### src/rtl/melody_sequencer.sv
// melody_sequencer: plays a 16-entry song RAM as a sequence of notes.
//
// Each RAM entry is {note[3:0], beats[1:0]}. A note lasts (beats+1)*BEAT_CYCLES
// clocks. Note 0 and notes 9..14 are rests, notes 1..8 are C4..C5, and note 15
// marks the song end. The song RAM can only be written while IDLE.
//
// Optional feature macro: NOTE_GAP_EN. When it is defined, music drops for the
// last GAP_CYCLES clocks of every note so that repeated notes are audibly
// separated; pitch is unchanged during that gap.
//
// Ports:
//   clk        system clock (100 MHz)
//   rst        asynchronous active-high reset; RAM reloads with END entries
//   play       start from IDLE, or resume from PAUSE
//   pause      pause playback
//   stop       abort to IDLE (highest priority)
//   loop       restart at entry 0 when the song ends
//   wr_en      song-RAM write strobe (IDLE only)
//   wr_addr    song-RAM entry index
//   wr_data    song-RAM entry {note, beats}
//   pitch      half-period count for the note generator (registered)
//   music      tone enable for the note generator (registered)
//   gen_start  high in PLAY and PAUSE
//   note_idx   current entry index
//   busy       high when not IDLE
//   done       one-cycle pulse on natural song end
module melody_sequencer #(
  parameter int unsigned BEAT_CYCLES = 25_000_000,
  parameter int unsigned GAP_CYCLES  = 2_500_000
) (
  input  logic        clk,
  input  logic        rst,
  input  logic        play,
  input  logic        pause,
  input  logic        stop,
  input  logic        loop,
  input  logic        wr_en,
  input  logic [3:0]  wr_addr,
  input  logic [5:0]  wr_data,
  output logic [21:0] pitch,
  output logic        music,
  output logic        gen_start,
  output logic [3:0]  note_idx,
  output logic        busy,
  output logic        done
);

  localparam int unsigned CNT_W     = $clog2(BEAT_CYCLES + 1);
  localparam logic [3:0]  NOTE_END  = 4'd15;
  localparam logic [5:0]  ENTRY_END = 6'b111100;

  // The silent tail must fit inside a single beat.
  if (GAP_CYCLES >= BEAT_CYCLES) begin : g_gap_check
    $error("melody_sequencer: GAP_CYCLES must be smaller than BEAT_CYCLES");
  end

  typedef enum logic [1:0] {
    IDLE  = 2'd0,
    PLAY  = 2'd1,
    PAUSE = 2'd2
  } state_t;

  state_t           state;
  logic [5:0]       ram [16];
  logic [CNT_W-1:0] beat_cnt;
  logic [1:0]       dur_cnt;

  logic [5:0]  cur_entry;
  logic [3:0]  cur_note;
  logic [1:0]  cur_beats;
  logic [3:0]  next_idx;
  logic [5:0]  next_entry;
  logic        beat_last;
  logic        note_expire;
  logic        next_is_end;
  logic        tail;
  logic [21:0] note_pitch;
  logic        note_tone;

  // Note number to half-period count; rests and END give zero.
  function automatic logic [21:0] decode_pitch(input logic [3:0] note);
    case (note)
      4'd1:    decode_pitch = 22'd191109;
      4'd2:    decode_pitch = 22'd170264;
      4'd3:    decode_pitch = 22'd151684;
      4'd4:    decode_pitch = 22'd143171;
      4'd5:    decode_pitch = 22'd127550;
      4'd6:    decode_pitch = 22'd113635;
      4'd7:    decode_pitch = 22'd101238;
      4'd8:    decode_pitch = 22'd95556;
      default: decode_pitch = 22'd0;
    endcase
  endfunction

  // Current entry decode, expiry detection and end-of-song lookahead.
  always_comb begin
    cur_entry   = ram[note_idx];
    cur_note    = cur_entry[5:2];
    cur_beats   = cur_entry[1:0];
    next_idx    = note_idx + 4'd1;
    next_entry  = ram[next_idx];
    beat_last   = (beat_cnt == CNT_W'(BEAT_CYCLES - 1));
    note_expire = beat_last && (dur_cnt == cur_beats);
    // Index 15 wrapping to 0 counts as reaching the end of the song.
    next_is_end = (next_idx == 4'd0) || (next_entry[5:2] == NOTE_END);
    note_pitch  = decode_pitch(cur_note);
    note_tone   = (cur_note >= 4'd1) && (cur_note <= 4'd8);
`ifdef NOTE_GAP_EN
    tail        = (dur_cnt == cur_beats) &&
                  (beat_cnt >= CNT_W'(BEAT_CYCLES - GAP_CYCLES));
`else
    tail        = 1'b0;
`endif
  end

  // Sequencer FSM, counters, song RAM and registered outputs.
  always_ff @(posedge clk or posedge rst) begin
    if (rst) begin
      state     <= IDLE;
      note_idx  <= 4'd0;
      beat_cnt  <= '0;
      dur_cnt   <= 2'd0;
      pitch     <= 22'd0;
      music     <= 1'b0;
      gen_start <= 1'b0;
      busy      <= 1'b0;
      done      <= 1'b0;
      for (int i = 0; i < 16; i++) begin
        ram[i] <= ENTRY_END;
      end
    end else begin
      done <= 1'b0;

      // Tone outputs follow the current state and entry one cycle later.
      case (state)
        PLAY: begin
          pitch <= note_pitch;
          music <= note_tone && !tail;
        end
        PAUSE: begin
          music <= 1'b0;
        end
        default: begin
          pitch <= 22'd0;
          music <= 1'b0;
        end
      endcase

      if (wr_en && (state == IDLE)) begin
        ram[wr_addr] <= wr_data;
      end

      case (state)
        IDLE: begin
          if (!stop && !pause && play) begin
            state     <= PLAY;
            note_idx  <= 4'd0;
            beat_cnt  <= '0;
            dur_cnt   <= 2'd0;
            busy      <= 1'b1;
            gen_start <= 1'b1;
          end
        end

        PLAY: begin
          if (stop) begin
            state     <= IDLE;
            note_idx  <= 4'd0;
            beat_cnt  <= '0;
            dur_cnt   <= 2'd0;
            busy      <= 1'b0;
            gen_start <= 1'b0;
          end else if (pause) begin
            state <= PAUSE;
          end else if (cur_note == NOTE_END) begin
            // Only reachable at entry 0: an empty song ends at once.
            state     <= IDLE;
            note_idx  <= 4'd0;
            beat_cnt  <= '0;
            dur_cnt   <= 2'd0;
            busy      <= 1'b0;
            gen_start <= 1'b0;
            done      <= 1'b1;
          end else if (note_expire) begin
            beat_cnt <= '0;
            dur_cnt  <= 2'd0;
            if (!next_is_end) begin
              note_idx <= next_idx;
            end else if (loop) begin
              // Entry 0 already played, so it is a real note: restart directly.
              note_idx <= 4'd0;
            end else begin
              state     <= IDLE;
              note_idx  <= 4'd0;
              busy      <= 1'b0;
              gen_start <= 1'b0;
              done      <= 1'b1;
            end
          end else if (beat_last) begin
            beat_cnt <= '0;
            dur_cnt  <= dur_cnt + 2'd1;
          end else begin
            beat_cnt <= beat_cnt + CNT_W'(1);
          end
        end

        PAUSE: begin
          if (stop) begin
            state     <= IDLE;
            note_idx  <= 4'd0;
            beat_cnt  <= '0;
            dur_cnt   <= 2'd0;
            busy      <= 1'b0;
            gen_start <= 1'b0;
          end else if (play && !pause) begin
            state <= PLAY;
          end
        end

        default: begin
          state     <= IDLE;
          busy      <= 1'b0;
          gen_start <= 1'b0;
        end
      endcase
    end
  end

endmodule

### config.mk
export PLATFORM = asap7
export DESIGN_NAME = melody_sequencer
export DESIGN_NICKNAME = d
export VERILOG_FILES = /design/src/rtl/melody_sequencer.sv
export SDC_FILE = /design/constraint.sdc
export NUM_CORES = 1
export LEC_CHECK = 0
export ABC_AREA = 0
export BUFFER_PORTS_ARGS = -buffer_cell BUFx4_ASAP7_75t_R
export CORE_MARGIN = 1
export CORE_UTILIZATION = 40
export CORNER = TC
export CTS_CLUSTER_SIZE = 16
export DETAILED_ROUTE_END_ITERATION = 10
export GPL_ROUTABILITY_DRIVEN = 0
export HOLD_SLACK_MARGIN = 3.0
export PLACE_DENSITY = 0.59
export SYNTH_ARGS = -nofsm -noshare
export SYNTH_HDL_FRONTEND = slang
export SYNTH_SLANG_ARGS = --single-unit
### constraint.sdc
# times in ps, capacitances in fF
create_clock -name clk -period 970 [get_ports clk]
set_clock_uncertainty 15 [all_clocks]
set_input_delay 194 -clock clk [delete_from_list [all_inputs] [get_ports clk]]
set_output_delay 194 -clock clk [all_outputs]
set_load 5 [all_outputs]
==> metrics.log, run 1 <==
INFO  metric utilization = 0.452
INFO  metric critPathCapture = note_idx[2]
INFO  metric max_slew.worst_pin.slew = 402 ps
INFO  metric cts_max_level = 4
INFO  metric violations = max-slew violations
INFO  metric grt_first_pass_wirelength = 4400 µm
INFO  metric wirelength = 2840 µm
INFO  metric synth-async-reset-ratio = 1.00
INFO  metric max-slew-margin-rel = -0.255
INFO  metric diodes = 0
INFO  metric dieWidth = 19.9 µm
INFO  metric worstPathArrival = 416 ps
INFO  metric clock_sink_count = 150
INFO  metric syn_area_per_cell = 0.140 µm²
INFO  metric gr-usage-all-layers = 0.0896
INFO  metric finish.net_count = 1091
INFO  metric clk_pin_slew_worst_paths = 15 ps
INFO  metric drive_gt1_frac = 0.278
INFO  metric crit_path_max_fanout = 25
INFO  metric synthTopCellsByArea = DFFASRHQNx1_ASAP7_75t_R, OA21x2_ASAP7_75t_R, NAND2x1_ASAP7_75t_R, AO21x1_ASAP7_75t_R, OA211x2_ASAP7_75t_R
INFO  metric hold_viol_final = 0
INFO  metric grt.overflow.total = 0
INFO  metric synth_warnings = 1
INFO  metric design.core.area = 319 µm²
INFO  metric initial_utilization = 0.403
INFO  metric cts_hold_buffers = 0
INFO  metric power.total = 566 µW
INFO  metric synthDominantCellAreaShare = 0.443
INFO  metric timing.final.crit_period = 625 ps
INFO  metric postSynth.topFlopCell = DFFASRHQNx1_ASAP7_75t_R
INFO  metric vdd_drop_max = 1250 µV
INFO  metric chipHeight = 19.9 µm
INFO  metric timing.reg2reg.setup_slack = 380 ps
INFO  metric avgViaCountPerCell = 7.52
INFO  metric synth_cell_types = 44
INFO  metric grt_max_degree = 94
INFO  metric netlist_area = 128 µm²
INFO  metric fin_crit_sh = 0.645
INFO  metric setup_viol = 0
INFO  metric worstRegToRegCells = 9
INFO  metric number_of_drc_violations_after_detailed_routing_iteration_0 = 215
INFO  metric setup.worst_path.end_class = output pin
INFO  metric hpwl = 1940 µm
INFO  metric critical_path.startpoint = note_idx[2]
INFO  metric final_cell_mix = DFFASRHQNx1_ASAP7_75t_R, TIEHIx1_ASAP7_75t_R, NAND2x1_ASAP7_75t_R
INFO  metric port-buffer-count = 42
INFO  metric cts_buffer_depth = 2
INFO  metric number_of_global_route_vias_before_repair = 8064
INFO  metric yosys_register_bits = 150
INFO  metric critical_path_class = reg2out
INFO  metric source_to_sink_clock_delay_at_the_later_pin_of_the_worst_skew_pair = 87 ps
INFO  metric cap_viol_max_count = 0
INFO  metric critPathRequiredTime = 761 ps
INFO  metric worst_hold_margin = 42.0 ps
INFO  metric routed-via-count = 9163
INFO  metric placement_rows = 66
INFO  metric drt_pass1_iterations = 4
INFO  metric post-cts-setup-buffers = 0
INFO  metric synth.yosys.seq_area_share = 0.443
INFO  metric post-synth-top-area-cell = DFFASRHQNx1_ASAP7_75t_R
INFO  metric post_drt_wl_per_cell = 2.33 µm
INFO  metric ios = 47
INFO  metric post_cts_resize_count = 0
INFO  metric areaGrowthSynthToFinish = 12.1%
INFO  metric startpoint_type = flop
INFO  metric tritoncts_clock_tree = done
INFO  metric setup_total_negative_slack = 0 ps
INFO  metric die-area = 396 µm²
INFO  metric critical_path.reg2reg.endpoint = pitch[13]
INFO  metric clk_root_buffer_cell = BUFx4_ASAP7_75t_R
INFO  metric pwr_dens = 3940 nW/µm²
INFO  metric crit-reg2reg-launch = note_idx[1]
INFO  metric syn-instance-count = 917
INFO  metric min_path_type = reg2reg
INFO  metric post-route-drc-count = 0
INFO  metric final_antenna_net_count = 0
INFO  metric cts_made_buffers = 17
INFO  metric fmax = 1.60 GHz
INFO  metric timing.final.max_slew_violations = 48
INFO  metric outcome = complete, but fails checks
INFO  metric unrepaired_setup_endpoints_after_global_routing = false
INFO  metric total_leakage_power = 102 nW
-- Yosys cell counts (4+ instances only) --
| master | number |
|---|---|
| AND3x1_ASAP7_75t_R | 28 |
| OR3x1_ASAP7_75t_R | 39 |
| OR4x1_ASAP7_75t_R | 13 |
| OA211x2_ASAP7_75t_R | 37 |
| OR5x1_ASAP7_75t_R | 9 |
| NOR2x1_ASAP7_75t_R | 24 |
| AO21x1_ASAP7_75t_R | 59 |
| AND2x2_ASAP7_75t_R | 28 |
| BUFx3_ASAP7_75t_R | 7 |
| DFFASRHQNx1_ASAP7_75t_R | 150 |
| BUFx2_ASAP7_75t_R | 49 |
| OA21x2_ASAP7_75t_R | 116 |
| AO31x2_ASAP7_75t_R | 4 |
| INVx1_ASAP7_75t_R | 93 |
| XNOR2x2_ASAP7_75t_R | 7 |
| AOI21x1_ASAP7_75t_R | 20 |
| OAI21x1_ASAP7_75t_R | 19 |
| AND4x1_ASAP7_75t_R | 8 |
| OAI22x1_ASAP7_75t_R | 4 |
| AO22x1_ASAP7_75t_R | 5 |
| AO32x1_ASAP7_75t_R | 10 |
| OR2x2_ASAP7_75t_R | 10 |
| AND5x1_ASAP7_75t_R | 5 |
| AO221x1_ASAP7_75t_R | 7 |
| NAND2x1_ASAP7_75t_R | 126 |
| AOI22x1_ASAP7_75t_R | 7 |
| XOR2x2_ASAP7_75t_R | 4 |
| AO222x2_ASAP7_75t_R | 4 |
-- report_power, final --
group          internal [mW]  leakage (nW)  switching, mW
clock                 0.0942          6.96         0.0712
combinational         0.0896          68.7         0.0871
sequential             0.194          26.0         0.0298
total                  0.378           102          0.188
-- how the worst min path moves through the flow --
| stage | end | start | depth (start not counted) | slack, ps |
|---|---|---|---|---|
| 6_report | pitch[16] | pitch[16] | 1 | 42 |
| 5_1_grt | pitch[16] | pitch[16] | 1 | 44 |
| 4_1_cts | pitch[16] | pitch[16] | 1 | 42 |
| 3_5_place_dp | pitch[16] | pitch[16] | 1 | 43 |
| 3_3_place_gp | pitch[8] | pitch[8] | 1 | 42 |
| 2_1_floorplan | pitch[2] | pitch[2] | 1 | 40 |
-- layer usage --
metal  share of wire  wire (µm)  vias up  track usage
M7                 0          0        -            0
M6                 0          0        0            0
M5             0.018         51        0       0.0189
M4             0.075        214       47       0.0211
M3              0.50       1410      505        0.177
M2              0.41       1160     5268        0.221
M1                 -          -     3343            -
-- per-stage QoR --
stage               worst slack (ps)  cell area [µm²]  instances
floorplan                       81.8              135       1069
global placement                 390              139       1187
detailed placement               394              139       1187
CTS                              347              144       1219
global route                     331              144       1219
finish                           345              144       1219
-- registers in the layout, indices dropped and copies added, names as in the netlist --
register / count
ram: 96
beat_cnt: 25
pitch: 18
note_idx: 4
dur_cnt: 2
state: 2
busy: 1
done: 1
music: 1
-- area by class of cell --
class | count | area (µm²)
Fill cell | 1642 | 175
Tap cell | 132 | 3.85
Tie cell | 154 | 6.74
Sequential cell | 150 | 56.9
Clock inverter | 6 | 0.496
Inverter | 96 | 4.30
Timing Repair Buffer | 46 | 4.69
Clock buffer | 26 | 4.46
Multi-Input combinational cell | 609 | 62.4
-- kinds of logic after synthesis --
kind of cell              after synthesis  synth area share
AOI/OAI and AO/OA                     302             0.263
and+or+nand+nor                       296             0.210
buffers and inverters                 156            0.0696
DFF                                   150             0.443
xor gates and xnor gates               11            0.0137
other                                   2          0.000682
-- worst max-delay path, stage by stage, from the launching register on --
cell                     delay (ps)
DFFASRHQNx1_ASAP7_75t_R         153
INVx1_ASAP7_75t_R               103
BUFx4_ASAP7_75t_R                65
Note: power is estimated with default switching activity, not from simulation.
==> run 2: changes to the inputs <==
--- a/config.mk
+++ b/config.mk
@@ -5,7 +5,7 @@
 export SDC_FILE = /design/constraint.sdc
 export NUM_CORES = 1
 export LEC_CHECK = 0
-export ABC_AREA = 0
+export ABC_AREA = 1
 export BUFFER_PORTS_ARGS = -buffer_cell BUFx4_ASAP7_75t_R
 export CORE_MARGIN = 1
 export CORE_UTILIZATION = 40
@@ -14,7 +14,7 @@
 export DETAILED_ROUTE_END_ITERATION = 10
 export GPL_ROUTABILITY_DRIVEN = 0
 export HOLD_SLACK_MARGIN = 3.0
-export PLACE_DENSITY = 0.59
+export PLACE_DENSITY = 0.61
 export SYNTH_ARGS = -nofsm -noshare
 export SYNTH_HDL_FRONTEND = slang
 export SYNTH_SLANG_ARGS = --single-unit
==> constraint.sdc (replaced) <==
# times in ps, capacitances in fF
create_clock -name clk -period 520 [get_ports clk]
set_clock_uncertainty 15 [all_clocks]
set_input_delay 104 -clock clk [delete_from_list [all_inputs] [get_ports clk]]
set_output_delay 104 -clock clk [all_outputs]
set_load 5 [all_outputs]
==> metrics.log, run 2 <==
INFO  metric outcome = finished, final reports clean
INFO  metric worstPathArrival = 547 ps
INFO  metric top_register = ram
INFO  metric count_of_buffer_and_inverter_cells_on_the_critical_path = 2
INFO  metric syn_area_per_cell = 0.135 µm²
INFO  metric crit_path_max_fanout = 40
INFO  metric library_cell_with_the_highest_instance_count_after_synthesis = NOR2x1_ASAP7_75t_R
INFO  metric min_path_type = in2reg
INFO  metric utilization = 0.449
INFO  metric diodes = 0
INFO  metric cts_max_level = 4
INFO  metric synth-async-reset-ratio = 1.00
INFO  metric source_to_sink_clock_delay_at_the_later_pin_of_the_worst_skew_pair = 89 ps
INFO  metric pwr_dens = 8350 nW/µm²
INFO  metric timing.final.crit_period = 494 ps
INFO  metric tritoncts_clock_tree = done
INFO  metric startpoint_type = flop
INFO  metric avgViaCountPerCell = 6.99
INFO  metric crit-reg2reg-launch = note_idx[0]
INFO  metric clock_sink_count = 150
INFO  metric critPathCapture = beat_cnt[11]
INFO  metric setup_total_negative_slack = 0 ps
INFO  metric m3WireLength = 1440 µm
INFO  metric final.setup.worst_slack = 25.7 ps
INFO  metric wirelength = 3010 µm
INFO  metric crit_family = compound AO/OA/AOI/OAI gates
INFO  metric timing.critical_path.mode_cell = OAI21x1_ASAP7_75t_R
INFO  metric cts_hold_buffers = 0
INFO  metric dieWidth = 20.8 µm
INFO  metric initial_utilization = 0.405
INFO  metric hold-path-cell-count = 2
INFO  metric total_leakage_power = 106 nW
INFO  metric post-cts-setup-buffers = 0
INFO  metric setup_viol = 0
INFO  metric post-route-drc-count = 0
INFO  metric port-buffer-count = 42
INFO  metric power.total = 1.31 mW
INFO  metric most_numerous_cell_types_in_the_synthesized_netlist = NOR2x1_ASAP7_75t_R, DFFASRHQNx1_ASAP7_75t_R, INVx1_ASAP7_75t_R, AO21x1_ASAP7_75t_R, OAI21x1_ASAP7_75t_R
INFO  metric final_antenna_net_count = 0
INFO  metric flip_flop_and_latch_area = 56.9 µm²
INFO  metric critical_path_class = reg2reg
INFO  metric finish.net_count = 1234
INFO  metric timing.reg2reg.setup_slack = 26 ps
INFO  metric timing.final.max_slew_violations = 0
INFO  metric areaGrowthSynthToFinish = 10.7%
INFO  metric drt_pass1_iterations = 4
INFO  metric hold_viol_final = 0
INFO  metric synthDominantCellAreaShare = 0.401
INFO  metric design.core.area = 350 µm²
INFO  metric critical_path.startpoint = note_idx[0]
INFO  metric placed_cells_incl_taps = 1336
INFO  metric swShare = 0.425
INFO  metric fillers = 1829
INFO  metric fmax = 2.02 GHz
INFO  metric cts_buffer_depth = 2
INFO  metric grt.overflow.total = 0
INFO  metric number_of_global_route_vias_before_repair = 8536
INFO  metric gr-usage-all-layers = 0.0862
INFO  metric critical_path.reg2reg.endpoint = beat_cnt[11]
INFO  metric route.top_layer_used = M5
INFO  metric worst_hold_margin = 21.1 ps
INFO  metric cell_area_after_layout = 157 µm²
INFO  metric max_slew.worst_pin.slew = 169 ps
INFO  metric final_cells = 1368
INFO  metric clock_share_of_power = 0.242
INFO  metric detailroute.wirelength.m4 = 236 µm
INFO  metric drive_gt1_frac = 0.138
INFO  metric comb_power_share = 0.406
INFO  metric cap_viol_max_count = 0
INFO  metric worstRegToRegCells = 11
INFO  metric final_common_cell = NOR2x1_ASAP7_75t_R
INFO  metric p_seq_frac = 0.352
INFO  metric critPathRequiredTime = 573 ps
INFO  metric routed-via-count = 9569
INFO  metric ios = 47
INFO  metric wl_m2 = 1280 µm
INFO  metric largest_reg_flops = 96
INFO  metric synth_warnings = 1
INFO  metric cpMaxStageDelayCell = DFFASRHQNx1_ASAP7_75t_R
INFO  metric yosys_register_bits = 150
INFO  metric reg.largest.list = ram (96), beat_cnt (25), pitch (18)
INFO  metric die-area = 434 µm²
INFO  metric post_cts_resize_count = 0
INFO  metric netlist_area = 142 µm²
INFO  metric synth.yosys.seq_area_share = 0.401
INFO  metric final_cell_mix = NOR2x1_ASAP7_75t_R, DFFASRHQNx1_ASAP7_75t_R, TIEHIx1_ASAP7_75t_R
INFO  metric place_ws = 36.1 ps
INFO  metric cp.depth = 11
INFO  metric synthTopCellsByArea = DFFASRHQNx1_ASAP7_75t_R, NOR2x1_ASAP7_75t_R, AO21x1_ASAP7_75t_R, OAI21x1_ASAP7_75t_R, AOI21x1_ASAP7_75t_R
INFO  metric grt_first_pass_wirelength = 4690 µm
INFO  metric max-slew-margin-rel = 0.473
INFO  metric postSynth.topFlopCell = DFFASRHQNx1_ASAP7_75t_R
INFO  metric placement_rows = 69
INFO  metric clk_pin_slew_worst_paths = 18 ps
INFO  metric vdd_drop_max = 3030 µV
INFO  metric hpwl = 2120 µm
INFO  metric synth_cell_types = 41
INFO  metric post-synth-top-area-cell = DFFASRHQNx1_ASAP7_75t_R
INFO  metric post_drt_wl_per_cell = 2.20 µm
INFO  metric net-switching-power = 557 µW
INFO  metric unrepaired_setup_endpoints_after_global_routing = false
INFO  metric max_stage_delay = 82 ps
INFO  metric grt_max_degree = 48
INFO  metric setup.worst_path.end_class = flop
INFO  metric cts_made_buffers = 17
INFO  metric multi_input_combinational_cell_area = 72.1 µm²
INFO  metric syn-instance-count = 1047
INFO  metric number_of_drc_violations_after_detailed_routing_iteration_0 = 164
INFO  metric placement.cell_area = 152 µm²
INFO  metric fin_crit_sh = 0.951
INFO  metric chipHeight = 20.8 µm
INFO  metric clk_root_buffer_cell = BUFx4_ASAP7_75t_R
INFO  metric worstPathCellList = BUFx6f > NOR2x1 > OAI21x1 > AOI21x1 > OAI21x1 > NAND2x2 > NAND3x1 > OAI21x1 > OAI21x1 > BUFx3 > AND3x4
INFO  metric power.internal = 755 µW
run 2: logic make-up after synthesis:
logic type	after synthesis	synth area share
compound gates	296	0.231
simple gates	391	0.261
xor+xnor	14	0.0158
buf+inv	194	0.0900
flops	150	0.401
other cells	2	0.000617
run 2: worst register-to-register path, stage by stage, from the launching register on:
cell                     delay [ps]
DFFASRHQNx1_ASAP7_75t_R          82
BUFx6f_ASAP7_75t_R               49
NOR2x1_ASAP7_75t_R               50
OAI21x1_ASAP7_75t_R              20
AOI21x1_ASAP7_75t_R              15
OAI21x1_ASAP7_75t_R              22
NAND2x2_ASAP7_75t_R              23
NAND3x1_ASAP7_75t_R              31
OAI21x1_ASAP7_75t_R              30
OAI21x1_ASAP7_75t_R              61
BUFx3_ASAP7_75t_R                47
AND3x4_ASAP7_75t_R               30
run 2: power by group through the flow:
stage	Combinational [mW]	Clock, mW	Sequential (mW)
6_report	0.532	0.317	0.462
5_1_grt	0.560	0.332	0.468
4_1_cts	0.533	0.321	0.463
3_5_place_dp	0.531	0	0.469
3_3_place_gp	0.526	0	0.469
2_1_floorplan	0.505	0	0.454
run 2: area by class of cell:
type / count / share of cell area
clock buffer: 20 / 0.0250
tie: 154 / 0.0429
multi-input combinational: 701 / 0.459
inverter: 135 / 0.0395
tap: 138 / 0.0256
clock inverter: 12 / 0.00854
sequential: 150 / 0.362
timing repair buffer: 58 / 0.0373
run 2: how the worst min path moves through the flow:
stage	from	to	slack (ps)
final	pause	state[0]	21
after global routing	pause	state[0]	14
after CTS	pause	state[0]	17
after detailed placement	pitch[2]	pitch[2]	42
after global placement	pitch[9]	pitch[9]	42
after floorplan	pitch[2]	pitch[2]	40
run 2: routing by layer:
layer  vias up  global-route usage
M3         466               0.165
M5           0              0.0161
M7           -                   0
M2        5472               0.219
M1        3594                   -
M4          37              0.0226
M6           0                   0
